The PDK used here is ASAP7 with modified .lib files: the timing, capacitance and power values were changed, while the .lef, .gds and wire RC files are unchanged. All results below are for the modified .lib, and differ from what the original PDK gives.

File: src/rtl/serial_sub_pkg.sv
//------------------------------------------------------------------------------
// Module  : serial_sub_pkg
// Brief   : Shared state encoding and default sizing for serial_subtractor.
// Revision: 1.0 - initial release
//------------------------------------------------------------------------------
`default_nettype none

package serial_sub_pkg;

  // Operand width used when the instantiating level does not override it.
  localparam int DEFAULT_WIDTH = 8;

  // Controller states; encodings are fixed so they read the same in waveforms.
  typedef enum logic [1:0] {
    S_IDLE = 2'd0,
    S_RUN  = 2'd1,
    S_DONE = 2'd2
  } state_t;

endpackage

`default_nettype wire

File: src/rtl/serial_subtractor_cell.sv
//------------------------------------------------------------------------------
// Module  : half_subtractor / full_subtractor
// Brief   : 1-bit subtractor cell reused every clock by serial_subtractor.
//           The full subtractor chains two half subtractors; the borrow out
//           is the OR of the two partial borrows.
// Revision: 1.0 - initial release
//------------------------------------------------------------------------------
`default_nettype none

module half_subtractor (
  input  logic a,
  input  logic b,
  output logic d,
  output logic bo
);

  assign d  = a ^ b;
  assign bo = ~a & b;

endmodule

module full_subtractor (
  input  logic a,
  input  logic b,
  input  logic bin,
  output logic d,
  output logic bo
);

  logic w_d1;
  logic w_bo1;
  logic w_bo2;

  // First stage subtracts the operand bits.
  half_subtractor u_hs1 (
    .a  (a),
    .b  (b),
    .d  (w_d1),
    .bo (w_bo1)
  );

  // Second stage subtracts the incoming borrow from the partial difference.
  half_subtractor u_hs2 (
    .a  (w_d1),
    .b  (bin),
    .d  (d),
    .bo (w_bo2)
  );

  assign bo = w_bo1 | w_bo2;

endmodule

`default_nettype wire

File: src/rtl/serial_subtractor.sv
//------------------------------------------------------------------------------
// Module  : serial_subtractor
// Brief   : Bit-serial a - b controller. One full-subtractor cell processes
//           one bit per clock, LSB first, under a start/done handshake.
//           Optional macro SERIAL_SUB_SIGNED_OVF_EN adds a registered
//           two's-complement overflow flag (ovf).
// Revision: 1.0 - initial release
//------------------------------------------------------------------------------
`default_nettype none

module serial_subtractor
  import serial_sub_pkg::*;
#(
  parameter int WIDTH = DEFAULT_WIDTH,
  parameter int CNT_W = $clog2(WIDTH)
) (
  input  logic             clk,
  input  logic             rst,
  input  logic             start,
  input  logic [WIDTH-1:0] a,
  input  logic [WIDTH-1:0] b,
  output logic             busy,
  output logic             done,
  output logic [WIDTH-1:0] diff,
  output logic             bout
`ifdef SERIAL_SUB_SIGNED_OVF_EN
  ,
  output logic             ovf
`endif
);

  state_t             r_state;
  state_t             w_next;

  // In-flight shadow copies; the visible result registers stay untouched
  // until the final bit has been produced.
  logic [WIDTH-1:0]   r_sa;
  logic [WIDTH-1:0]   r_sb;
  logic [WIDTH-1:0]   r_res;
  logic               r_borrow;
  logic [CNT_W-1:0]   r_cnt;
  logic [WIDTH-1:0]   r_diff;
  logic               r_bout;

  logic               w_d;
  logic               w_bo;
  logic               w_accept;
  logic               w_last;
  logic [WIDTH-1:0]   w_res_next;

`ifdef SERIAL_SUB_SIGNED_OVF_EN
  logic               r_a_msb;
  logic               r_b_msb;
  logic               r_ovf;
`endif

  full_subtractor u_cell (
    .a   (r_sa[0]),
    .b   (r_sb[0]),
    .bin (r_borrow),
    .d   (w_d),
    .bo  (w_bo)
  );

  assign w_accept   = (r_state == S_IDLE) && start;
  assign w_last     = (r_cnt == CNT_W'(WIDTH - 1));
  // New difference bit enters at the MSB so the result ends up aligned
  // after exactly WIDTH shifts.
  assign w_res_next = (r_res >> 1) | {w_d, {(WIDTH-1){1'b0}}};

  // State register.
  always_ff @(posedge clk or posedge rst) begin
    if (rst) begin
      r_state <= S_IDLE;
    end else begin
      r_state <= w_next;
    end
  end

  // Next-state decode: one operation per WIDTH+2 cycles, start only seen in IDLE.
  always_comb begin
    w_next = r_state;
    case (r_state)
      S_IDLE:  if (start)  w_next = S_RUN;
      S_RUN:   if (w_last) w_next = S_DONE;
      S_DONE:  w_next = S_IDLE;
      default: w_next = S_IDLE;
    endcase
  end

  // Operand capture, bit-serial shift datapath and result commit.
  always_ff @(posedge clk or posedge rst) begin
    if (rst) begin
      r_sa     <= '0;
      r_sb     <= '0;
      r_res    <= '0;
      r_borrow <= 1'b0;
      r_cnt    <= '0;
      r_diff   <= '0;
      r_bout   <= 1'b0;
`ifdef SERIAL_SUB_SIGNED_OVF_EN
      r_a_msb  <= 1'b0;
      r_b_msb  <= 1'b0;
      r_ovf    <= 1'b0;
`endif
    end else if (w_accept) begin
      r_sa     <= a;
      r_sb     <= b;
      r_res    <= '0;
      r_borrow <= 1'b0;
      r_cnt    <= '0;
`ifdef SERIAL_SUB_SIGNED_OVF_EN
      r_a_msb  <= a[WIDTH-1];
      r_b_msb  <= b[WIDTH-1];
`endif
    end else if (r_state == S_RUN) begin
      r_sa     <= r_sa >> 1;
      r_sb     <= r_sb >> 1;
      r_res    <= w_res_next;
      r_borrow <= w_bo;
      if (w_last) begin
        // Counter parks at zero so it never runs past WIDTH-1.
        r_cnt  <= '0;
        r_diff <= w_res_next;
        r_bout <= w_bo;
`ifdef SERIAL_SUB_SIGNED_OVF_EN
        // w_d is the MSB of the final difference.
        r_ovf  <= (r_a_msb ^ r_b_msb) & (w_d ^ r_a_msb);
`endif
      end else begin
        r_cnt  <= r_cnt + CNT_W'(1);
      end
    end
  end

  assign busy = (r_state == S_RUN);
  assign done = (r_state == S_DONE);
  assign diff = r_diff;
  assign bout = r_bout;
`ifdef SERIAL_SUB_SIGNED_OVF_EN
  assign ovf  = r_ovf;
`endif

endmodule

`default_nettype wire

File: config.mk
export PLATFORM = asap7
export DESIGN_NAME = serial_subtractor
export DESIGN_NICKNAME = d
export VERILOG_FILES = /design/src/rtl/serial_sub_pkg.sv /design/src/rtl/serial_subtractor_cell.sv /design/src/rtl/serial_subtractor.sv
export SDC_FILE = /design/constraint.sdc
export NUM_CORES = 1
export LEC_CHECK = 0
export ABC_CLOCK_PERIOD_IN_PS = 490
export BUFFER_PORTS_ARGS = -buffer_cell BUFx2_ASAP7_75t_R
export CAP_MARGIN = 20
export CELL_PAD_IN_SITES_DETAIL_PLACEMENT = 1
export CELL_PAD_IN_SITES_GLOBAL_PLACEMENT = 2
export CORE_AREA = 2 2 10.2 10.4
export CORNER = TC
export CTS_CLUSTER_DIAMETER = 20
export DETAILED_ROUTE_END_ITERATION = 12
export DIE_AREA = 0 0 12.2 12.4
export GPL_TIMING_DRIVEN = 0
export MAX_ROUTING_LAYER = M5
export PLACE_DENSITY = 0.9
export SKIP_LAST_GASP = 1
export SLEW_MARGIN = 20
export SYNTH_ARGS = -nofsm -noshare
export SYNTH_HDL_FRONTEND = slang
export SYNTH_SLANG_ARGS = --single-unit
export TC_NLDM_LIB_FILES = /design/modified/asap7sc7p5t_AO_RVT_TT_nldm_211120.lib /design/modified/asap7sc7p5t_INVBUF_RVT_TT_nldm_220122.lib /design/modified/asap7sc7p5t_OA_RVT_TT_nldm_211120.lib /design/modified/asap7sc7p5t_SIMPLE_RVT_TT_nldm_211120.lib /design/modified/asap7sc7p5t_SEQ_RVT_TT_nldm_220123.lib
File: constraint.sdc
# times in ps, capacitances in fF
create_clock -name clk -period 490 [get_ports clk]
set_input_delay 49 -clock clk [delete_from_list [all_inputs] [get_ports clk]]
set_output_delay 49 -clock clk [all_outputs]
set_load 2 [all_outputs]
File: asap7_excerpts/config.mk
# Some lines of asap7/config.mk
# A value set with ?= is a default, which the design's own settings replace.
export DONT_USE_CELLS          = *x1p*_ASAP7* *xp*_ASAP7*
export DONT_USE_CELLS          += SDF* ICG*
export IO_PLACER_H             ?= M4
export IO_PLACER_V             ?= M5
export PLACE_DENSITY ?= 0.60
export MIN_ROUTING_LAYER       ?= M2
export MIN_CLK_ROUTING_LAYER   ?= M4
export MAX_ROUTING_LAYER       ?= M7
File: asap7_excerpts/tech.lef
# Some lines of asap7/lef/asap7_tech_1x_201209.lef
LAYER M2
  TYPE ROUTING ;
  DIRECTION HORIZONTAL ;
  WIDTH 0.018 ;
  PITCH 0.045 0.036 ;
END M2
LAYER M3
  TYPE ROUTING ;
  DIRECTION VERTICAL ;
  PITCH 0.036 ;
  WIDTH 0.018 ;
END M3
LAYER M4
  TYPE ROUTING ;
  DIRECTION HORIZONTAL ;
  PITCH 0.048 ;
  WIDTH 0.024 ;
END M4
LAYER M5
  TYPE ROUTING ;
  DIRECTION VERTICAL ;
  PITCH 0.048 ;
  WIDTH 0.024 ;
END M5
LAYER M6
  TYPE ROUTING ;
  DIRECTION HORIZONTAL ;
  PITCH 0.064 ;
  WIDTH 0.032 ;
END M6
LAYER M7
  TYPE ROUTING ;
  DIRECTION VERTICAL ;
  PITCH 0.064 ;
  WIDTH 0.032 ;
  TYPE ROUTING ;
  DIRECTION VERTICAL ;
END M7
# Some lines of asap7/lef/asap7sc7p5t_28_R_1x_220121a.lef
SITE asap7sc7p5t
  CLASS CORE ;
  SIZE 0.054 BY 0.270 ;
END asap7sc7p5t
File: asap7_excerpts/setRC.tcl
# Some lines of asap7/setRC.tcl
# Resistance in kohm and capacitance in fF, per um of wire. Final timing uses extracted values instead.
set_layer_rc -layer M2 -resistance 4.62311E-02 -capacitance 1.84542E-01
set_layer_rc -layer M3 -resistance 3.63251E-02 -capacitance 1.53955E-01
set_layer_rc -layer M4 -resistance 2.03083E-02 -capacitance 1.89434E-01
set_layer_rc -layer M5 -resistance 1.93005E-02 -capacitance 1.71593E-01
set_layer_rc -layer M6 -resistance 1.18619E-02 -capacitance 1.76146E-01
set_layer_rc -layer M7 -resistance 1.25311E-02 -capacitance 1.47030E-01
set_wire_rc -signal -resistance 3.23151E-02 -capacitance 1.73323E-01
set_wire_rc -clock -resistance 5.13971E-02 -capacitance 1.44549E-01
File: asap7_excerpts/modified/cells.lib
/* Modified .lib (not the original ASAP7 values) */
/* An excerpt, not the whole library; the values are the modified ones that the flow read. It holds,
   for a selection of cell families, the type with the most total area after synthesis of run 1. It
   also covers part of the worst setup path after layout of run 1. Some of that path's arcs have
   their delay table, with only the index points near the path's slews and loads. The other tables
   are samples, cut to their first index points. Units and nominal conditions, the same in each
   file, are given once. Everything else is left out. */
/* /design/modified/asap7sc7p5t_AO_RVT_TT_nldm_211120.lib (modified) */
library (asap7sc7p5t_AO_RVT_TT_nldm_211120) {
  delay_model : table_lookup;
  capacitive_load_unit (1,ff);
  leakage_power_unit : "1pW";
  time_unit : "1ps";
  voltage_unit : "1V";
  nom_voltage : 0.7;
  lu_table_template (delay_template_7x7_x1) {
    variable_1 : input_net_transition;
    variable_2 : total_output_net_capacitance;
  }
  power_lut_template (power_template_7x7_x1) {
    variable_1 : input_transition_time;
    variable_2 : total_output_net_capacitance;
  }
  cell (AO222x2_ASAP7_75t_R) {
    area : 0.17496;
    leakage_power () {
      value : 266.629;
    }
    pin (Y) {
      direction : output;
      function : "(A1 * A2) + (B1 * B2) + (C1 * C2)";
      timing () {
        related_pin : "A1";
        timing_sense : positive_unate;
        timing_type : combinational;
        cell_rise (delay_template_7x7_x1) {
          index_1 ("5, 10");
          index_2 ("1.44, 2.88, 5.76");
          values ( \
            "44.6207, 51.6371, 63.3106", \
            "47.1466, 54.1569, 65.8542" \
          );
        }
      }
      internal_power () {
        related_pin : "C2";
        when : "(!A1 * !A2 * !B1 * !B2 * C1)";
        rise_power (power_template_7x7_x1) {
          index_1 ("5, 10");
          index_2 ("1.44, 2.88");
          values ( \
            "0.160166, 0.167093", \
            "0.158174, 0.164781" \
          );
        }
      }
    }
    pin (A1) {
      direction : input;
      capacitance : 0.515081;
    }
    pin (A2) {
      direction : input;
      capacitance : 0.483786;
    }
    pin (B1) {
      direction : input;
      capacitance : 0.511734;
    }
    pin (B2) {
      direction : input;
      capacitance : 0.469103;
    }
    pin (C1) {
      direction : input;
      capacitance : 0.553795;
    }
    pin (C2) {
      direction : input;
      capacitance : 0.51304;
    }
  }
}
/* /design/modified/asap7sc7p5t_INVBUF_RVT_TT_nldm_220122.lib (modified) */
library (asap7sc7p5t_INVBUF_RVT_TT_nldm_211120) {
  lu_table_template (delay_template_7x7_x1) {
    variable_1 : input_net_transition;
    variable_2 : total_output_net_capacitance;
  }
  power_lut_template (power_template_7x7_x1) {
    variable_1 : input_transition_time;
    variable_2 : total_output_net_capacitance;
  }
  cell (BUFx12f_ASAP7_75t_R) {
    area : 0.26244;
    pin (Y) {
      direction : output;
      function : "A";
      timing () {
        related_pin : "A";
        timing_sense : positive_unate;
        timing_type : combinational;
        cell_fall (delay_template_7x7_x1) {
          index_1 ("10, 20, 40, 80");
          index_2 ("5.76, 11.52");
          values ( \
            "34.4307, 38.9278", \
            "41.0827, 45.5633", \
            "52.4187, 57.0473", \
            "67.9404, 72.9469" \
          );
        }
      }
    }
    pin (A) {
      direction : input;
      capacitance : 1.5463;
    }
  }
  cell (BUFx2_ASAP7_75t_R) {
    area : 0.0729;
    pin (Y) {
      direction : output;
      function : "A";
      timing () {
        related_pin : "A";
        timing_sense : positive_unate;
        timing_type : combinational;
        cell_fall (delay_template_7x7_x1) {
          index_1 ("10, 20");
          index_2 ("1.44, 2.88");
          values ( \
            "38.2932, 44.1269", \
            "45.2852, 50.9563" \
          );
        }
      }
    }
    pin (A) {
      direction : input;
      capacitance : 0.352624;
    }
  }
  cell (BUFx6f_ASAP7_75t_R) {
    area : 0.1458;
    leakage_power () {
      value : 1039.55;
    }
    pin (Y) {
      direction : output;
      function : "A";
      timing () {
        related_pin : "A";
        timing_sense : positive_unate;
        timing_type : combinational;
        cell_fall (delay_template_7x7_x1) {
          index_1 ("20, 40");
          index_2 ("2.88, 5.76, 11.52");
          values ( \
            "40.3948, 44.6099, 51.7687", \
            "51.82, 56.2444, 63.6519" \
          );
        }
      }
    }
    pin (A) {
      direction : input;
      capacitance : 0.793894;
    }
  }
  cell (INVx1_ASAP7_75t_R) {
    area : 0.04374;
    leakage_power () {
      value : 85.9468;
    }
    pin (Y) {
      direction : output;
      function : "!A";
      internal_power () {
        related_pin : "A";
        rise_power (power_template_7x7_x1) {
          index_1 ("5, 10, 20");
          index_2 ("0.72, 1.44, 2.88");
          values ( \
            "0.0972608, 0.0998056, 0.101525", \
            "0.0929896, 0.0953904, 0.0961256", \
            "0.091492, 0.0930096, 0.0960264" \
          );
        }
      }
    }
    pin (A) {
      direction : input;
      capacitance : 0.545537;
    }
  }
  cell (INVx3_ASAP7_75t_R) {
    area : 0.0729;
    pin (Y) {
      direction : output;
      function : "!A";
      timing () {
        related_pin : "A";
        timing_sense : negative_unate;
        timing_type : combinational;
        cell_fall (delay_template_7x7_x1) {
          index_1 ("20, 40, 80");
          index_2 ("2.88, 5.76, 11.52");
          values ( \
            "11.7569, 16.0182, 22.9417", \
            "15.5386, 21.3894, 30.1295", \
            "20.4635, 28.6021, 40.6869" \
          );
        }
      }
    }
    pin (A) {
      direction : input;
      capacitance : 1.55484;
    }
  }
}
/* /design/modified/asap7sc7p5t_OA_RVT_TT_nldm_211120.lib (modified) */
library (asap7sc7p5t_OA_RVT_TT_nldm_211120) {
  lu_table_template (delay_template_7x7_x1) {
    variable_1 : input_net_transition;
    variable_2 : total_output_net_capacitance;
  }
  cell (OAI22x1_ASAP7_75t_R) {
    area : 0.1458;
    leakage_power () {
      value : 311.421;
    }
    pin (Y) {
      direction : output;
      function : "(!A1 * !A2) + (!B1 * !B2)";
      timing () {
        related_pin : "A1";
        timing_sense : negative_unate;
        timing_type : combinational;
        cell_rise (delay_template_7x7_x1) {
          index_1 ("5, 10, 20");
          index_2 ("0.72, 1.44, 2.88");
          values ( \
            "13.8343, 17.7947, 25.5274", \
            "15.5033, 19.4754, 27.2713", \
            "18.5625, 22.8975, 30.7369" \
          );
        }
      }
    }
    pin (A1) {
      direction : input;
      capacitance : 0.727784;
    }
    pin (A2) {
      direction : input;
      capacitance : 0.821576;
    }
    pin (B1) {
      direction : input;
      capacitance : 0.665549;
    }
    pin (B2) {
      direction : input;
      capacitance : 0.762817;
    }
  }
}
/* /design/modified/asap7sc7p5t_SIMPLE_RVT_TT_nldm_211120.lib (modified) */
library (asap7sc7p5t_SIMPLE_RVT_TT_nldm_211120) {
  lu_table_template (delay_template_7x7_x1) {
    variable_1 : input_net_transition;
    variable_2 : total_output_net_capacitance;
  }
  cell (AND2x2_ASAP7_75t_R) {
    area : 0.08748;
    leakage_power () {
      value : 299.572;
    }
    pin (Y) {
      direction : output;
      function : "(A * B)";
      timing () {
        related_pin : "A";
        timing_sense : positive_unate;
        timing_type : combinational;
        cell_rise (delay_template_7x7_x1) {
          index_1 ("5, 10, 20");
          index_2 ("1.44, 2.88");
          values ( \
            "38.2621, 45.3176", \
            "40.6472, 47.6814", \
            "45.1928, 52.215" \
          );
        }
      }
    }
    pin (A) {
      direction : input;
      capacitance : 0.41566;
    }
    pin (B) {
      direction : input;
      capacitance : 0.452637;
    }
  }
  cell (FAx1_ASAP7_75t_R) {
    area : 0.20412;
    leakage_power () {
      value : 437.109;
    }
    pin (CON) {
      direction : output;
      function : "(!A * !B) + (!A * !CI) + (!B * !CI)";
      timing () {
        related_pin : "A";
        timing_sense : negative_unate;
        timing_type : combinational;
        cell_rise (delay_template_7x7_x1) {
          index_1 ("5, 10");
          index_2 ("0.72, 1.44, 2.88");
          values ( \
            "30.504, 39.4522, 57.2508", \
            "33.0449, 42.0785, 59.8553" \
          );
        }
      }
    }
    pin (SN) {
      direction : output;
      function : "(A * B * !CI) + (A * !B * CI) + (!A * B * CI) + (!A * !B * !CI)";
    }
    pin (A) {
      direction : input;
      capacitance : 1.8635;
    }
    pin (B) {
      direction : input;
      capacitance : 2.03664;
    }
    pin (CI) {
      direction : input;
      capacitance : 1.52435;
    }
  }
  cell (NAND2x2_ASAP7_75t_R) {
    area : 0.1458;
    leakage_power () {
      value : 297.428;
    }
    pin (Y) {
      direction : output;
      function : "(!A) + (!B)";
      timing () {
        related_pin : "A";
        timing_sense : negative_unate;
        timing_type : combinational;
        cell_rise (delay_template_7x7_x1) {
          index_1 ("10, 20, 40, 80");
          index_2 ("1.44, 2.88");
          values ( \
            "21.0026, 26.2433", \
            "27.3807, 32.7075", \
            "37.0832, 44.246", \
            "50.5802, 60.6923" \
          );
        }
      }
    }
    pin (A) {
      direction : input;
      capacitance : 1.34543;
    }
    pin (B) {
      direction : input;
      capacitance : 1.42766;
    }
  }
  cell (NOR2x1_ASAP7_75t_R) {
    area : 0.08748;
    leakage_power () {
      value : 202.695;
    }
    pin (Y) {
      direction : output;
      function : "(!A * !B)";
      timing () {
        related_pin : "A";
        timing_sense : negative_unate;
        timing_type : combinational;
        cell_rise (delay_template_7x7_x1) {
          index_1 ("5, 10, 20");
          index_2 ("0.72, 1.44");
          values ( \
            "12.8197, 16.695", \
            "14.8966, 18.8025", \
            "18.1941, 22.5404" \
          );
        }
      }
    }
    pin (A) {
      direction : input;
      capacitance : 0.901224;
    }
    pin (B) {
      direction : input;
      capacitance : 0.915462;
    }
  }
  cell (OR2x2_ASAP7_75t_R) {
    area : 0.08748;
    leakage_power () {
      value : 189.234;
    }
    pin (Y) {
      direction : output;
      function : "(A) + (B)";
      timing () {
        related_pin : "A";
        timing_sense : positive_unate;
        timing_type : combinational;
        cell_rise (delay_template_7x7_x1) {
          index_1 ("5, 10");
          index_2 ("1.44, 2.88");
          values ( \
            "29.1566, 34.473", \
            "31.9366, 37.2782" \
          );
        }
      }
    }
    pin (A) {
      direction : input;
      capacitance : 0.385105;
    }
    pin (B) {
      direction : input;
      capacitance : 0.395781;
    }
  }
  cell (TIEHIx1_ASAP7_75t_R) {
    area : 0.04374;
    leakage_power () {
      value : 1.13988;
    }
    pin (H) {
      direction : output;
      function : "1";
    }
  }
}
/* /design/modified/asap7sc7p5t_SEQ_RVT_TT_nldm_220123.lib (modified) */
library (asap7sc7p5t_SEQ_RVT_TT_nldm_220123) {
  lu_table_template (delay_template_7x7) {
    variable_1 : input_net_transition;
    variable_2 : total_output_net_capacitance;
  }
  power_lut_template (passive_power_template_7x1) {
    variable_1 : input_transition_time;
  }
  cell (DFFASRHQNx1_ASAP7_75t_R) {
    area : 0.37908;
    leakage_power () {
      value : 781.984;
    }
    pin (QN) {
      direction : output;
      function : "IQN";
      timing () {
        related_pin : "CLK";
        timing_sense : non_unate;
        timing_type : rising_edge;
        cell_fall (delay_template_7x7) {
          index_1 ("20, 40, 80, 160");
          index_2 ("0.72, 1.44");
          values ( \
            "88.3732, 97.354", \
            "97.0865, 106.078", \
            "109.713, 118.734", \
            "127.064, 136.017" \
          );
        }
      }
    }
    pin (CLK) {
      direction : input;
      capacitance : 0.416609;
      internal_power () {
        when : "(!D * !RESETN * !SETN * !QN)";
        rise_power (passive_power_template_7x1) {
          index_1 ("5, 10");
          values ( \
            "0.275024, 0.272031" \
          );
        }
      }
    }
    pin (D) {
      direction : input;
      capacitance : 0.505511;
    }
    pin (RESETN) {
      direction : input;
      capacitance : 0.665811;
    }
    pin (SETN) {
      direction : input;
      capacitance : 0.971505;
    }
    ff (IQN,IQNN) {
      clear : "!SETN";
      clocked_on : "CLK";
      next_state : "!D";
      preset : "!RESETN";
    }
  }
}
# results with the modified .lib
# Word-level counts from Yosys, hierarchy flattened
# Index checks and enable logic that the tools add are counted.
dict set report totals {
  ram_bits 0
  output_inout_bits 11
  mem_bits_ro 0
  register_bits 39
  n_memories 0
  latch_bits 0
  elab_cells 42
}
dict set report classes {
  n_div 0
  n_addsub 1
  shift 0
  order_cmp 0
  n_reduce_logical 5
  multipliers 0
  bitwise_logic 9
  n_mux 14
  eq_ne 5
}
# operator count
set ops {}
lappend ops {{2-to-1 mux 8 bit} 6}
lappend ops {{2-to-1 mux 3 bit} 3}
lappend ops {{bitwise OR 7 x 8 -> 8 bit} 1}
lappend ops {{2-to-1 mux 2 bit} 2}
lappend ops {{one-hot mux 2 bit (2 select lines)} 1}
lappend ops {{adder 3 x 1 -> 3 bit (second input constant)} 1}
lappend ops {{equality test 3 bit (second input constant)} 1}
lappend ops {{NOT 1 bit} 3}
lappend ops {{AND reduction 3 bit} 1}
lappend ops {{bitwise AND 1 bit} 2}
lappend ops {{equality test 2 x 1 -> 1 bit (second input constant)} 1}
lappend ops {{equality test 2 bit (second input constant)} 1}
lappend ops {{zero test 2 bit} 1}
lappend ops {{2-to-1 mux 1 bit} 2}
lappend ops {{!= test 2 x 1 -> 1 bit (second input constant)} 1}
lappend ops {{!= test 2 bit (second input constant)} 1}
lappend ops {{AND reduction 2 bit} 1}
lappend ops {{nonzero test 2 bit} 1}
lappend ops {{XOR 1 bit} 2}
lappend ops {{logical AND 1 bit} 1}
lappend ops {{bitwise OR 1 bit} 1}

# Depth between registers and ports, before layout
# Gate-level depths: netlist of run 1.
dict set report depth {
  ltp_word 6
  mapped_depth 7
}

# Cells and area by module
# From an unflattened synthesis of run 1, not the netlist that was laid out.
dict set report hier_totals {
  cells_unflattened 155
  hier_area_um2 26.054
}
# module n_inst cells_per_inst area_per_inst_um2
set modules_own_cells {}
lappend modules_own_cells {serial_subtractor 1 147 25.063}
lappend modules_own_cells {half_subtractor 2 3 0.379}
lappend modules_own_cells {full_subtractor 1 2 0.233}

# Worst setup path before layout of run 1
# Ideal clock, no wire load.
dict set report synth_timing {
  path_kind {flip-flop to flip-flop}
  start {register r_cnt[0]}
  end {register r_diff[6], in the netlist diff[6]}
  t_arrival_ps 350.2
  path_slack_ps 107.6
  stages_incl_launch_ff 7
  path_cell_list {DFFASRHQNx1 OR3x1 OR3x1 BUFx6f NAND2x1 OA21x2 BUFx3}
}
dict set report synth_between {
  elab_chain_cells 2
}
# item line_no
set synth_rtl {}
lappend synth_rtl {{start: declaration} serial_subtractor.sv:41} ;# logic [CNT_W-1:0] r_cnt;
lappend synth_rtl {{start signal: assignment} serial_subtractor.sv:131} ;# r_cnt <= r_cnt + CNT_W'(1);
lappend synth_rtl {{equality test 3 bit} serial_subtractor.sv:66} ;# assign w_last = (r_cnt == CNT_W'(WIDTH - 1));
lappend synth_rtl {{AND reduction 3 bit (no source line)} -}
lappend synth_rtl {{end signal: assignment} serial_subtractor.sv:124} ;# r_diff <= w_res_next;
lappend synth_rtl {{end: declaration} serial_subtractor.sv:42} ;# logic [WIDTH-1:0] r_diff;
# No other way between the ends.
# A chain may end at the register's enable or synchronous reset.

# Final worst setup path of run 1
dict set report layout_timing {
  start {register r_state[1]}
  end {output busy}
}
dict set report layout_between {
  elab_chain_cells 1
}
# item line_no
set layout_rtl {}
lappend layout_rtl {{start: declaration} serial_subtractor.sv:32} ;# state_t r_state;
lappend layout_rtl {{start signal: assignment} serial_subtractor.sv:76} ;# r_state <= w_next;
lappend layout_rtl {{equality test 2 x 1 -> 1 bit} serial_subtractor.sv:136} ;# assign busy = (r_state == S_RUN);
lappend layout_rtl {{end: declaration} serial_subtractor.sv:22} ;# output logic busy,
# No other way between the ends.

# Cells and area after synthesis of run 1, for the excerpt's cell types
# lib_cell count area_um2
set synth_cell_usage {}
lappend synth_cell_usage {DFFASRHQNx1 38 14.405}
lappend synth_cell_usage {AO222x2 13 2.274}
lappend synth_cell_usage {INVx1 32 1.400}
lappend synth_cell_usage {OAI22x1 7 1.021}
lappend synth_cell_usage {AND2x2 8 0.700}
lappend synth_cell_usage {BUFx6f 4 0.583}
lappend synth_cell_usage {BUFx12f 1 0.262}
lappend synth_cell_usage {FAx1 1 0.204}
lappend synth_cell_usage {NOR2x1 2 0.175}
lappend synth_cell_usage {OR2x2 2 0.175}
lappend synth_cell_usage {BUFx2 2 0.146}
lappend synth_cell_usage {INVx3 2 0.146}
lappend synth_cell_usage {NAND2x2 1 0.146}
lappend synth_cell_usage {TIEHIx1 1 0.044}
lappend synth_cell_usage {{other types (14)} 35 3.616}
lappend synth_cell_usage {{all cells} 149 25.296}

# Slew, load and delay along the final worst setup path of run 1
# Loads are pin plus wire capacitance. Wire resistance can move a delay away from a plain table lookup.
dict set report layout_launch {
  path_kind {flip-flop to output port}
  launch_clk_at_ps 100.9
}
# lib_cell pins edge_in_out wire_delay_in_ps input_slew_ps load_fF arc_delay_ps
set layout_path_arcs {}
lappend layout_path_arcs {DFFASRHQNx1 {CLK -> QN} {rise -> fall} 0.0 64.8 1.19 110.7}
lappend layout_path_arcs {BUFx6f {A -> Y} {fall -> fall} 0.2 39.0 5.72 55.2}
lappend layout_path_arcs {NAND2x2 {A -> Y} {fall -> rise} 0.4 23.7 2.66 33.9}
lappend layout_path_arcs {INVx3 {A -> Y} {rise -> fall} 0.2 36.7 7.53 22.7}
lappend layout_path_arcs {BUFx12f {A -> Y} {fall -> fall} 0.6 28.4 6.35 46.1}
lappend layout_path_arcs {BUFx2 {A -> Y} {fall -> fall} 0.6 18.1 2.30 47.3}
dict set report layout_path_end {
  t_arrival_ps 419.0
  required_time_ps 441.0
  path_slack_ps 22.0
}

# results with the modified .lib
==> results.md, run 1 <==
- The flow ran to the end, and the final reports show no timing, DRC or antenna violations.
- The maximum number of pins on one net before global-route repair is 39.
- The maximum buffer depth of the clock tree is 2.
- DFFASRHQNx1_ASAP7_75t_R takes more of the synthesized area than any other cell.
- In the final layout, the share of cells above drive strength 1 is 0.415.
- The detailed router placed 1684 vias in this run.
- The effective utilization at floorplan is 0.386.
- The cell sitting at the root of the clock tree is a BUFx2_ASAP7_75t_R.
- The overall die width is 12.2 um.
- The count of antenna diodes in the layout is 0.
- In the global route stage, M4 resource usage came out at 0.0288.
- STA classifies the critical path startpoint as a flop.
- The number of max-slew violations in the final report was 0.
- The wire length per cell is 1.58 um.
- Counting the fill cells in the layout gives 439.
- The height of the chip is 12.4 um.
- Summed over all cells, the static leakage comes to 45.7 nW.
- The post-placement setup slack is 81.6 ps.
- Of the synthesized area, sequential elements account for 0.569.
- The share of synthesized area in the top cell type comes to 0.569.
- The synthesized netlist occupies a cell area of 25.3 um2.
- The power per cell area is 11200 nW/um2.
- The maximum level of the CTS H-tree is 2.
- The actual transition at the worst max-transition pin is 162 ps.
- The worst hold path was traced through 3 stages.
- The total I/O pin count is 30.
- In this run the core area contains 30 standard-cell rows.
- The floorplan die area is 151 um2.
- The number of distinct library cell variants in the gate-level netlist after synthesis is 28.
- The number of max-cap violations is 0.
- The time the final worst path needs with I/O delays and setup is 468 ps.
- The count of nets left with antenna violations once routing finished came out at 0.
- The total overflow left after global routing is 0.
- TritonCTS created 5 clock buffers.
- For this run, the share of the core covered by cells in the final layout is 0.499.
- The core region is 65.6 um2.
- Sorting the synthesized cells by area gives the leading types as DFFASRHQNx1_ASAP7_75t_R 57%, AO222x2_ASAP7_75t_R 9.0%, INVx1_ASAP7_75t_R 5.5%.
- After global routing, the most crowded layer is M2.
- The cell count after placement is 275.
- By count the netlist is led by 38 x DFFASRHQNx1_ASAP7_75t_R, 32 x INVx1_ASAP7_75t_R, 13 x AO222x2_ASAP7_75t_R.
- The aggregate routed wire length is 476 um.
- The predominant post-synthesis flop cell is DFFASRHQNx1_ASAP7_75t_R.
- At the later pin of the worst-skew pair, clock insertion delay measures 101 ps.
- The post-layout worst setup margin is 22.0 ps.
- The DRC violation count after routing is 0.
- A synthesized cell averages 0.170 um2.
- In the global route stage, overall resource usage came out at 0.0524.
- The number of standard cells in the layout, taps in and fillers out is 301.
- Synthesis inferred 38 register bits.
- The worst vdd rail ir drop is 0.00192 V.
- Adding up every negative setup slack in the final design gives 0 ps.
- The clock arrives with 9.29 ps of skew.
- The most frequent cell after synthesis is DFFASRHQNx1_ASAP7_75t_R.
- After clock tree synthesis, the repair step resized 0 gates.
- The total setup violations reported at the end of the flow is 0.
- The number of port buffers is 29.
- The clock transition at the registers of the reported paths is 65 ps.
- The number of clock sinks is 38.
- The minimum hold slack is 8.34 ps.
- The Yosys warning count is 1.
- The ratio of routed vias to standard cells is 5.59.
- The global-route wire length before repair is 788 um.
- After technology mapping, the gate count stands at 149.
- Setup repair after global routing left no endpoint under its margin.
- The growth of design area from synthesis to finish is 29.4%.
- The final-stage net count is 260.
- The TritonCTS clock tree is done.
- The tightest min-delay check is of the input port to flop type.
- The sort of element at the end of the critical path is an output port.
- The arrival time of the worst setup path is 419 ps.
- The headroom to the max-slew limit is 0.495.
- The highest attainable clock frequency is 2140 MHz.
- The total count of hold-check failures in the final report is 0.
- In the global route stage, M2 resource usage came out at 0.0806.
- The post-detailed-placement half-perimeter wirelength is 347 um.
- In this run the worst path has a maximum fanout of 10.
- The first-pass iteration count of the detailed router is 2.
- The share of synthesized registers carrying an async set or reset is 1.00.
- Routability-driven placement finished with a final weighted congestion of 0.570.
- For this run, global-route usage on M3 was measured as 0.0743.
- The share of the clock period used by the worst path after layout is 0.955.
- The detailed router finished its first iteration with 65 violations.
- The via count of the first global-routing pass is 1611.
- The setup path with the least slack is of type flop to output port.
- The worst-case reg-to-reg path depth is 6.
- Data on the critical path is required at its endpoint by 441 ps.
==> routing by layer <==
| layer | share of wire | routed length (um) |
|---|---|---|
| M4 | 0.12 | 56 |
| M3 | 0.45 | 216 |
| M7 | 0 | 0 |
| M5 | 0.038 | 18 |
| M2 | 0.39 | 184 |
| M6 | 0 | 0 |
==> through the flow <==
step | power (mW) | cell area (um2)
after global placement | 0.327 | 30.8
after global routing | 0.383 | 32.7
after detailed placement | 0.330 | 30.8
after floorplan | 0.300 | 26.9
final | 0.365 | 32.7
after CTS | 0.369 | 32.7
==> critical path: stages (launching register included) <==
cell	delay, ps
DFFASRHQNx1_ASAP7_75t_R	111
BUFx6f_ASAP7_75t_R	55
NAND2x2_ASAP7_75t_R	34
INVx3_ASAP7_75t_R	23
BUFx12f_ASAP7_75t_R	46
BUFx2_ASAP7_75t_R	47
==> flip-flops by register name (all words and copies together) (netlist names) <==
signal,flops
r_cnt,3
r_borrow,1
r_sb,8
diff,8
r_sa,8
r_state,2
r_res,7
bout,1
==> layout by cell type (no fill, tap or decap), drive strengths merged <==
cell and instances:
DFFASRHQN 38, BUF 63, NOR2 2, OR4 1, AO21 5, AND2 8
AO32 1, FA 1, NAND2 2, OA21 5, AO22 1, AND3 4
INV 38, OAI21 2, TIEHI 38, OAI22 7, AOI21 7, OR2 2
OR3 2, NOR3 1, AO222 13
==> final timing paths <==
kind	slack, ps	to	from
hold / removal	8	r_sa[7]$_DFFE_PP0P_	a[7]
max in group asynchronous	405	r_cnt[2]$_DFFE_PP0P_	rst
hold reg to reg	81	r_res[6]$_DFFE_PP0P_	r_res[7]$_DFFE_PP0P_
min in group asynchronous	35	diff[4]$_DFFE_PP0P_	rst
setup reg to reg	67	diff[6]$_DFFE_PP0P_	r_cnt[0]$_DFFE_PP0P_
setup / recovery	22	busy	r_state[1]$_DFFE_PP0P_
==> cells by family after synthesis <==
family,share of synthesized area
AOI/OAI and AO/OA,0.220
other,0.00173
buffers and inverters,0.119
and+or+nand+nor,0.0818
DFF,0.569
adders and majority gates,0.00807
==> final cells by class <==
cell class	instances	area [um2]	share of cell area
buffer	11	1.37	0.0419
clock buffer	5	0.365	0.0111
clock inverter	3	0.190	0.00579
inverter	35	1.66	0.0508
multi-input combinational	64	7.83	0.239
sequential	38	14.4	0.440
tap	60	1.75	0.0535
tie	38	1.66	0.0508
timing repair buffer	47	3.50	0.107
==> timing repair <==
item,CTS,global route
hold endpoints to repair,53,0
setup buffers,1,0
hold buffers,17,0
endpoints found under the setup margin,1,0
==> power by group <==
part	internal, mW	switching [mW]
Combinational	0.0831	0.0782
Clock	0.00952	0.0276
Sequential	0.144	0.0225
Total	0.237	0.128
No activity file was read; power rests on OpenSTA's default activity.
==> run 2, diff against run 1 <==
CORE_AREA = 2 2 10 10.2   (was 2 2 10.2 10.4)
CTS_BUF_LIST = BUFx2_ASAP7_75t_R BUFx4_ASAP7_75t_R BUFx8_ASAP7_75t_R   (was unset)
DIE_AREA = 0 0 12 12.2   (was 0 0 12.2 12.4)
PLACE_DENSITY = 0.93   (was 0.9)
# results with the modified .lib
==> results.md, run 2 (same netlist as run 1, synthesis figures left out) <==
- IR analysis of the VDD net gives a maximum drop of 0.00196 V.
- In the final design database the tool counted 259 nets.
- In the final timing run, aggregate negative setup slack is 0 ps.
- The worst path in the final design needs a cycle of 459 ps, including I/O delays and setup.
- The via count of the first global-routing pass is 1734.
- The antenna violation net count after detailed routing is 0.
- The leakage power of the design is 45.7 nW.
- The floorplan step set the die height to 12.2 um.
- The ratio of routed vias to standard cells is 5.60.
- The highest cell delay on the worst timing path is 107 ps.
- Leaving out fill and tap cells, the most frequent cells in the layout are 52 x BUFx2_ASAP7_75t_R, 38 x DFFASRHQNx1_ASAP7_75t_R, 38 x TIEHIx1_ASAP7_75t_R.
- Across every metal layer, demand over resource in global routing totals 0.0557.
- The routed design uses 240 um of M3 wire.
- Final hold analysis gives a worst-case slack of -2.48 ps.
- The flow ran to the end, but the final reports show violations.
- The cell count after placement is 273.
- The floorplan step defined a die boundary enclosing 146 um2.
- The number of max-slew violations in the final report is 0.
- The master cell of the clock root buffer is BUFx2_ASAP7_75t_R.
- Of the total power, the clock network draws 0.104.
- Setup repair after global routing left no endpoint under its margin.
- The number of clock sinks is 38.
- The effective utilization at floorplan is 0.407.
- During I/O placement, the number of pins put on the boundary was 30.
- The clock transition at the registers of the reported paths is 64 ps.
- The share of the clock period used by the worst path after layout is 0.936.
- The worst setup path is launched from a flop.
- Once layout is complete, the cells apart from fillers number 298.
- For the worst setup path, the data arrival time is 410 ps.
- The worst register-to-register path has a setup slack of 74 ps.
- The actual transition at the worst max-transition pin is 166 ps.
- On the critical path, the stage with the largest delay is an instance of DFFASRHQNx1_ASAP7_75t_R.
- Buffers inserted during clock tree synthesis total 5.
- The ratio of cells with drive above 1 in the final layout is 0.413.
- During placement, the flow inserted port buffers numbering 29.
- The via count of the routed design is 1668.
- After detailed routing, the M4 layer carries 16 um of wire.
- Of all nets on the critical path, the largest fanout is 10.
- For the worst setup path, the data required time is 441 ps.
- The number of instances resized during post-cts repair is 0.
- Of the total power, registers draw 0.453.
- Measured along the x axis, the die boundary spans 12 um.
- Dividing the detail-routed wire length by the instance count gives 1.65 um.
- The total count of hold-check failures in the final report is 7.
- The initial detailed-routing violation count is 69.
- For the final database, setup skew stands at 9.59 ps.
- The critical path goes through BUFx6f, INVx3, NAND2x2, INVx3, BUFx12f, BUFx2.
- The clock tree synthesis step divided the H-tree into 2 levels.
- The checks that failed: hold timing.
- The post-detailed-placement half-perimeter wirelength is 362 um.
- The share of total power dissipated in combinational logic is 0.443.
- TritonCTS built the clock tree.
- The tool flagged a number of max-cap violations equal to 0.
- The power per cell area is 11300 nW/um2.
- The floorplan core area is 62.2 um2.
- The highest attainable clock frequency is 2180 MHz.
- The first-pass iteration count of the detailed router is 4.
- Of the total power, the share spent switching nets is 0.350.
- Relative to the synthesized area, the layout overhead comes to 29.0%.
- The floorplan has 29 rows.
- The leftover overflow at the end of global routing is 0.
- The headroom to the max-slew limit is 0.481.
- The insertion delay of the later-clocked pin in the worst-skew pair is 99 ps.
- The maximum buffer depth of the clock tree is 2.
- The global-route wire length before repair is 821 um.
- At the end of routability-driven placement, the weighted congestion stood at 0.555.
- Setup violations remaining at the end of the flow were counted as 0.
- The internal power summed over all cells is 0.239 mW.
- The worst setup path category is flop to output port.
- The sum of routed wire segments on M2 is 186 um.
- In this design, the critical path's most frequently occurring cell is INVx3_ASAP7_75t_R.
- The count of antenna diodes in the layout is 0.
- The final layout contains routed wiring with a total length of 492 um.
- The most common cell after layout, fill and taps aside is BUFx2_ASAP7_75t_R.
- For this design the total switching power over the nets is 0.129 mW.
- The DRC violation count after routing is 0.
- STA classifies the critical path endpoint as an output port.
- Entering global routing, the biggest net connects 39 pins.
- The worst hold path belongs to the class input port to async pin.
-- run 2: layout make-up --
cell class	count	area (um2)
flip-flops and latches	38	14.4
well taps	58	1.69
fillers	424	29.5
multi-input cells	64	7.83
tie cells	38	1.66
clock inverters	2	0.117
clock buffers	6	0.467
inverters	35	1.66
repair buffers	46	3.43
plain buffers	11	1.37
-- run 2: timing repair --
action | in CTS | in global routing
endpoints found under the setup margin | 1 | 0
hold endpoints to repair | 53 | 0
setup buffers | 1 | 0
hold buffers | 16 | 0
-- run 2: path summary, 6_finish.rpt --
check | depth (start not counted) | start | to
setup / recovery | 6 | r_state[0]$_DFFE_PP0P_ | busy
hold / removal | 3 | rst | r_sb[2]$_DFFE_PP0P_
setup reg to reg | 6 | r_cnt[0]$_DFFE_PP0P_ | diff[6]$_DFFE_PP0P_
hold reg to reg | 1 | r_res[7]$_DFFE_PP0P_ | r_res[6]$_DFFE_PP0P_
max in group asynchronous | 3 | rst | r_sb[5]$_DFFE_PP0P_
min in group clk | 3 | a[7] | r_sa[7]$_DFFE_PP0P_
-- run 2: per-layer routing --
| layer | up-vias | part of all wire | global-route usage |
|---|---|---|---|
| M6 | 0 | 0 | - |
| M1 | 638 | - | - |
| M2 | 944 | 0.38 | 0.0870 |
| M5 | 0 | 0.098 | 0.0299 |
| M4 | 29 | 0.033 | 0.00850 |
| M7 | - | 0 | - |
| M3 | 57 | 0.49 | 0.0846 |
-- run 2: through the flow --
stage | setup slack, ps | hold WS (ps) | util | power [mW] | instance area [um2]
floorplan | 108 | 61.9 | - | 0.300 | 26.9
global placement | 85.9 | 85.5 | 0.494 | 0.328 | 30.7
detailed placement | 85.4 | 85.1 | 0.494 | 0.331 | 30.7
CTS | 31.9 | 4.03 | 0.525 | 0.370 | 32.6
global route | 12.0 | 0.734 | 0.525 | 0.385 | 32.6
finish | 31.2 | -2.48 | 0.525 | 0.368 | 32.6
-- run 2: worst max-delay path: cells and delay by family, from the launching register on --
kind | cells | cell delay [ps]
buf+inv | 5 | 179
flops | 1 | 107
simple gates | 1 | 22
-- run 2: power groups by stage --
stage                     Sequential (mW)  Clock (mW)  Combinational, mW
final                               0.167      0.0383              0.163
after global routing                0.170      0.0410              0.174
after CTS                           0.167      0.0387              0.165
after detailed placement            0.171           0              0.160
after global placement              0.170           0              0.158
after floorplan                     0.167           0              0.133
==> run 3, diff against run 2 <==
==> constraint.sdc (replaced) <==
# times in ps, capacitances in fF
create_clock -name clk -period 490 [get_ports clk]
set_input_delay 24.5 -clock clk [delete_from_list [all_inputs] [get_ports clk]]
set_output_delay 24.5 -clock clk [all_outputs]
set_load 2 [all_outputs]
# results with the modified .lib
==> results.md, run 3 (same netlist as run 1, synthesis figures left out) <==
- Of the total power, the clock network draws 0.103.
- The number of max-slew violations in the final report is 0.
- Across the routed clock network, the largest skew measured is 9.81 ps.
- The via count of the first global-routing pass came to 1821.
- Of the total power, registers draw 0.450.
- Dividing the detail-routed wire length by the instance count gives 1.68 um.
- In this run, post-CTS repair resized a total of 0 instances.
- The floorplan die area is 146 um2.
- The run finished with clean final reports.
- The antenna violation net count after detailed routing is 0.
- The min-delay analysis places its worst path in the category input port to async pin.
- Global routing finished with a remaining overflow of 0.
- In this run the tool buffered the top-level ports with 29 buffer cells.
- The most common cell after layout, fill and taps aside is BUFx2_ASAP7_75t_R.
- Detailed placement finished with a half-perimeter wire length of 362 um.
- The number of max-cap violations is 0.
- The maximum buffer depth of the clock tree is 2.
- The total count of hold-check failures in the final report was 0.
- The sort of element at the end of the critical path is an output port.
- Summed over all nets, wire length on M4 after detailed routing comes to 22 um.
- The overall die width is 12 um.
- 30 I/O pins were placed.
- Hold is met by 11.3 ps.
- The worst setup path category is flop to output port.
- The critical path goes through BUFx6f, INVx3, NAND2x2, INVx3, BUFx12f, BUFx2.
- Clock-pin slew was measured on the worst setup and hold paths at 65 ps.
- The internal power summed over all cells is 0.240 mW.
- For the pin with the worst max-slew slack, the measured transition is 157 ps.
- Compared with the post-synthesis result, the final layout area differs by 33.6%.
- The time the final worst path needs with I/O delays and setup is 435 ps.
- The power per cell area is 11000 nW/um2.
- In this run the standard cell core region covers 62.2 um2.
- The initial utilization of the core area, before any placement, comes to 0.407.
- At the worst endpoint, the arrival time is 411 ps.
- After layout, the design draws a total of 0.371 mW.
- The critical path launch point is r_state[0]$_DFFE_PP0P_.
- For this design the total switching power over the nets is 0.131 mW.
- Routability-driven placement finished with a final weighted congestion of 0.555.
- The total setup violations reported at the end of the flow is 0.
- TritonCTS built the clock tree.
- The setup TNS is 0 ps.
- Entering global routing, the biggest net connects 39 pins.
- The insertion delay of the later-clocked pin in the worst-skew pair is 100 ps.
- The highest cell delay on the worst timing path is 108 ps.
- Setup repair after global routing left no endpoint under its margin.
- The top cell types in the final layout, fill and taps aside, are 68 x BUFx2_ASAP7_75t_R, 38 x DFFASRHQNx1_ASAP7_75t_R, 38 x TIEHIx1_ASAP7_75t_R.
- For this run, the top clock speed supported by timing is 2300 MHz.
- With fillers left out, the area of the finished cells amounts to 33.8 um2.
- The DRC violation count after routing is 0.
- In this run, CTS created clock tree buffers numbering 5.
- The routed layout has 1761 vias.
- Measured against its own limit, the worst slew margin works out to 0.509.
- The largest fanout on the critical path is 10.
- The slowest stage of the critical path is the DFFASRHQNx1_ASAP7_75t_R cell.
- The kind of cell adding the most delay to the critical path is buffers and inverters.
- STA puts the critical path data required time at 466 ps.
- Of the available clock period, the critical path in the final layout requires 0.888.
- The detailed router put a total of 189 um of wire on M2.
- In this run the number of H-tree levels came out at 2.
- The worst setup path is launched from a flop.
- Of the total power, the share spent switching nets is 0.352.
- The number of clock sinks is 38.
- The number of core rows is 29.
- The pre-antenna-repair detailed-routing pass consisted of 2 iterations.
- In this run the cell area measured after placement is 30.7 um2.
- The ratio of cells with drive above 1 in the final layout is 0.449.
- The leakage power of the design is 48.5 nW.
- VDD sags by at most 0.00205 V.
- The critical path's most frequent cell is INVx3_ASAP7_75t_R.
- Of the total power, combinational logic draws 0.447.
- The number of buffers and inverters on the critical path is 5.
- The count of antenna diodes in the layout is 0.
- The ratio of routed vias to standard cells is 5.61.
- In this run the vertical extent of the chip is 12.2 um.
- The initial detailed-routing violation count is 70.
- The number of filler cells placed in the layout is 430.
- After the last flow step, the layout net total stands at 275.
- In this run the clock root is driven by a BUFx2_ASAP7_75t_R.
- The global-route wire length before repair is 853 um.
- The aggregate routed wire length is 528 um.
- Wire segments on M3 add up to 266 um in the final route.
- Across every metal layer, demand over resource in global routing totals 0.0580.
- In this run the critical register-to-register path is launched from r_cnt[0]$_DFFE_PP0P_.
-- run 3: power by group through the flow --
stage | clock network [mW] | logic, mW | registers [mW]
finish | 0.0383 | 0.166 | 0.167
global route | 0.0409 | 0.177 | 0.170
CTS | 0.0387 | 0.164 | 0.167
detailed placement | 0 | 0.160 | 0.171
global placement | 0 | 0.158 | 0.170
floorplan | 0 | 0.133 | 0.167
-- run 3: worst paths after layout --
kind | end | slack [ps] | depth (start not counted)
worst max-delay path | busy | 55 | 6
min in group clk | r_sa[0]$_DFFE_PP0P_ | 17 | 3
max in group asynchronous | r_cnt[0]$_DFFE_PP0P_ | 427 | 4
worst min-delay path | r_sb[2]$_DFFE_PP0P_ | 11 | 4
worst min register to register | r_res[6]$_DFFE_PP0P_ | 83 | 1
worst max register to register | diff[6]$_DFFE_PP0P_ | 74 | 6
-- run 3: repair_timing --
action	in CTS	in global routing
endpoints found under the hold margin	53	1
setup buffers	0	1
setup endpoints to repair	0	1
hold buffers	31	1
-- run 3: routing by layer --
layer	global-route usage	share of wire
M7	-	0
M4	0.00823	0.042
M6	-	0
M3	0.0924	0.50
M2	0.0871	0.36
M5	0.0296	0.095
-- run 3: area by class of cell --
cell class / count / area [um2] / share of cell area
Sequential cell: 38 / 14.4 / 0.426
Multi-Input combinational cell: 64 / 7.83 / 0.232
Timing Repair Buffer: 62 / 4.59 / 0.136
Tap cell: 58 / 1.69 / 0.0500
Inverter: 35 / 1.66 / 0.0492
Tie cell: 38 / 1.66 / 0.0492
Buffer: 11 / 1.37 / 0.0406
Clock buffer: 6 / 0.467 / 0.0138
Clock inverter: 2 / 0.117 / 0.00345
-- run 3: stage by stage --
step	cells	setup slack (ps)	util
floorplan	186	108	-
detailed placement	273	85.4	0.494
CTS	312	15.4	0.540
global route	314	38.0	0.544
global placement	273	85.9	0.494
finish	314	55.0	0.544
-- run 3: worst min-delay path, cell delays in order --
cell and delay, ps:
BUFx2_ASAP7_75t_R 28, BUFx2_ASAP7_75t_R 35, BUFx2_ASAP7_75t_R 37, INVx2_ASAP7_75t_R 62
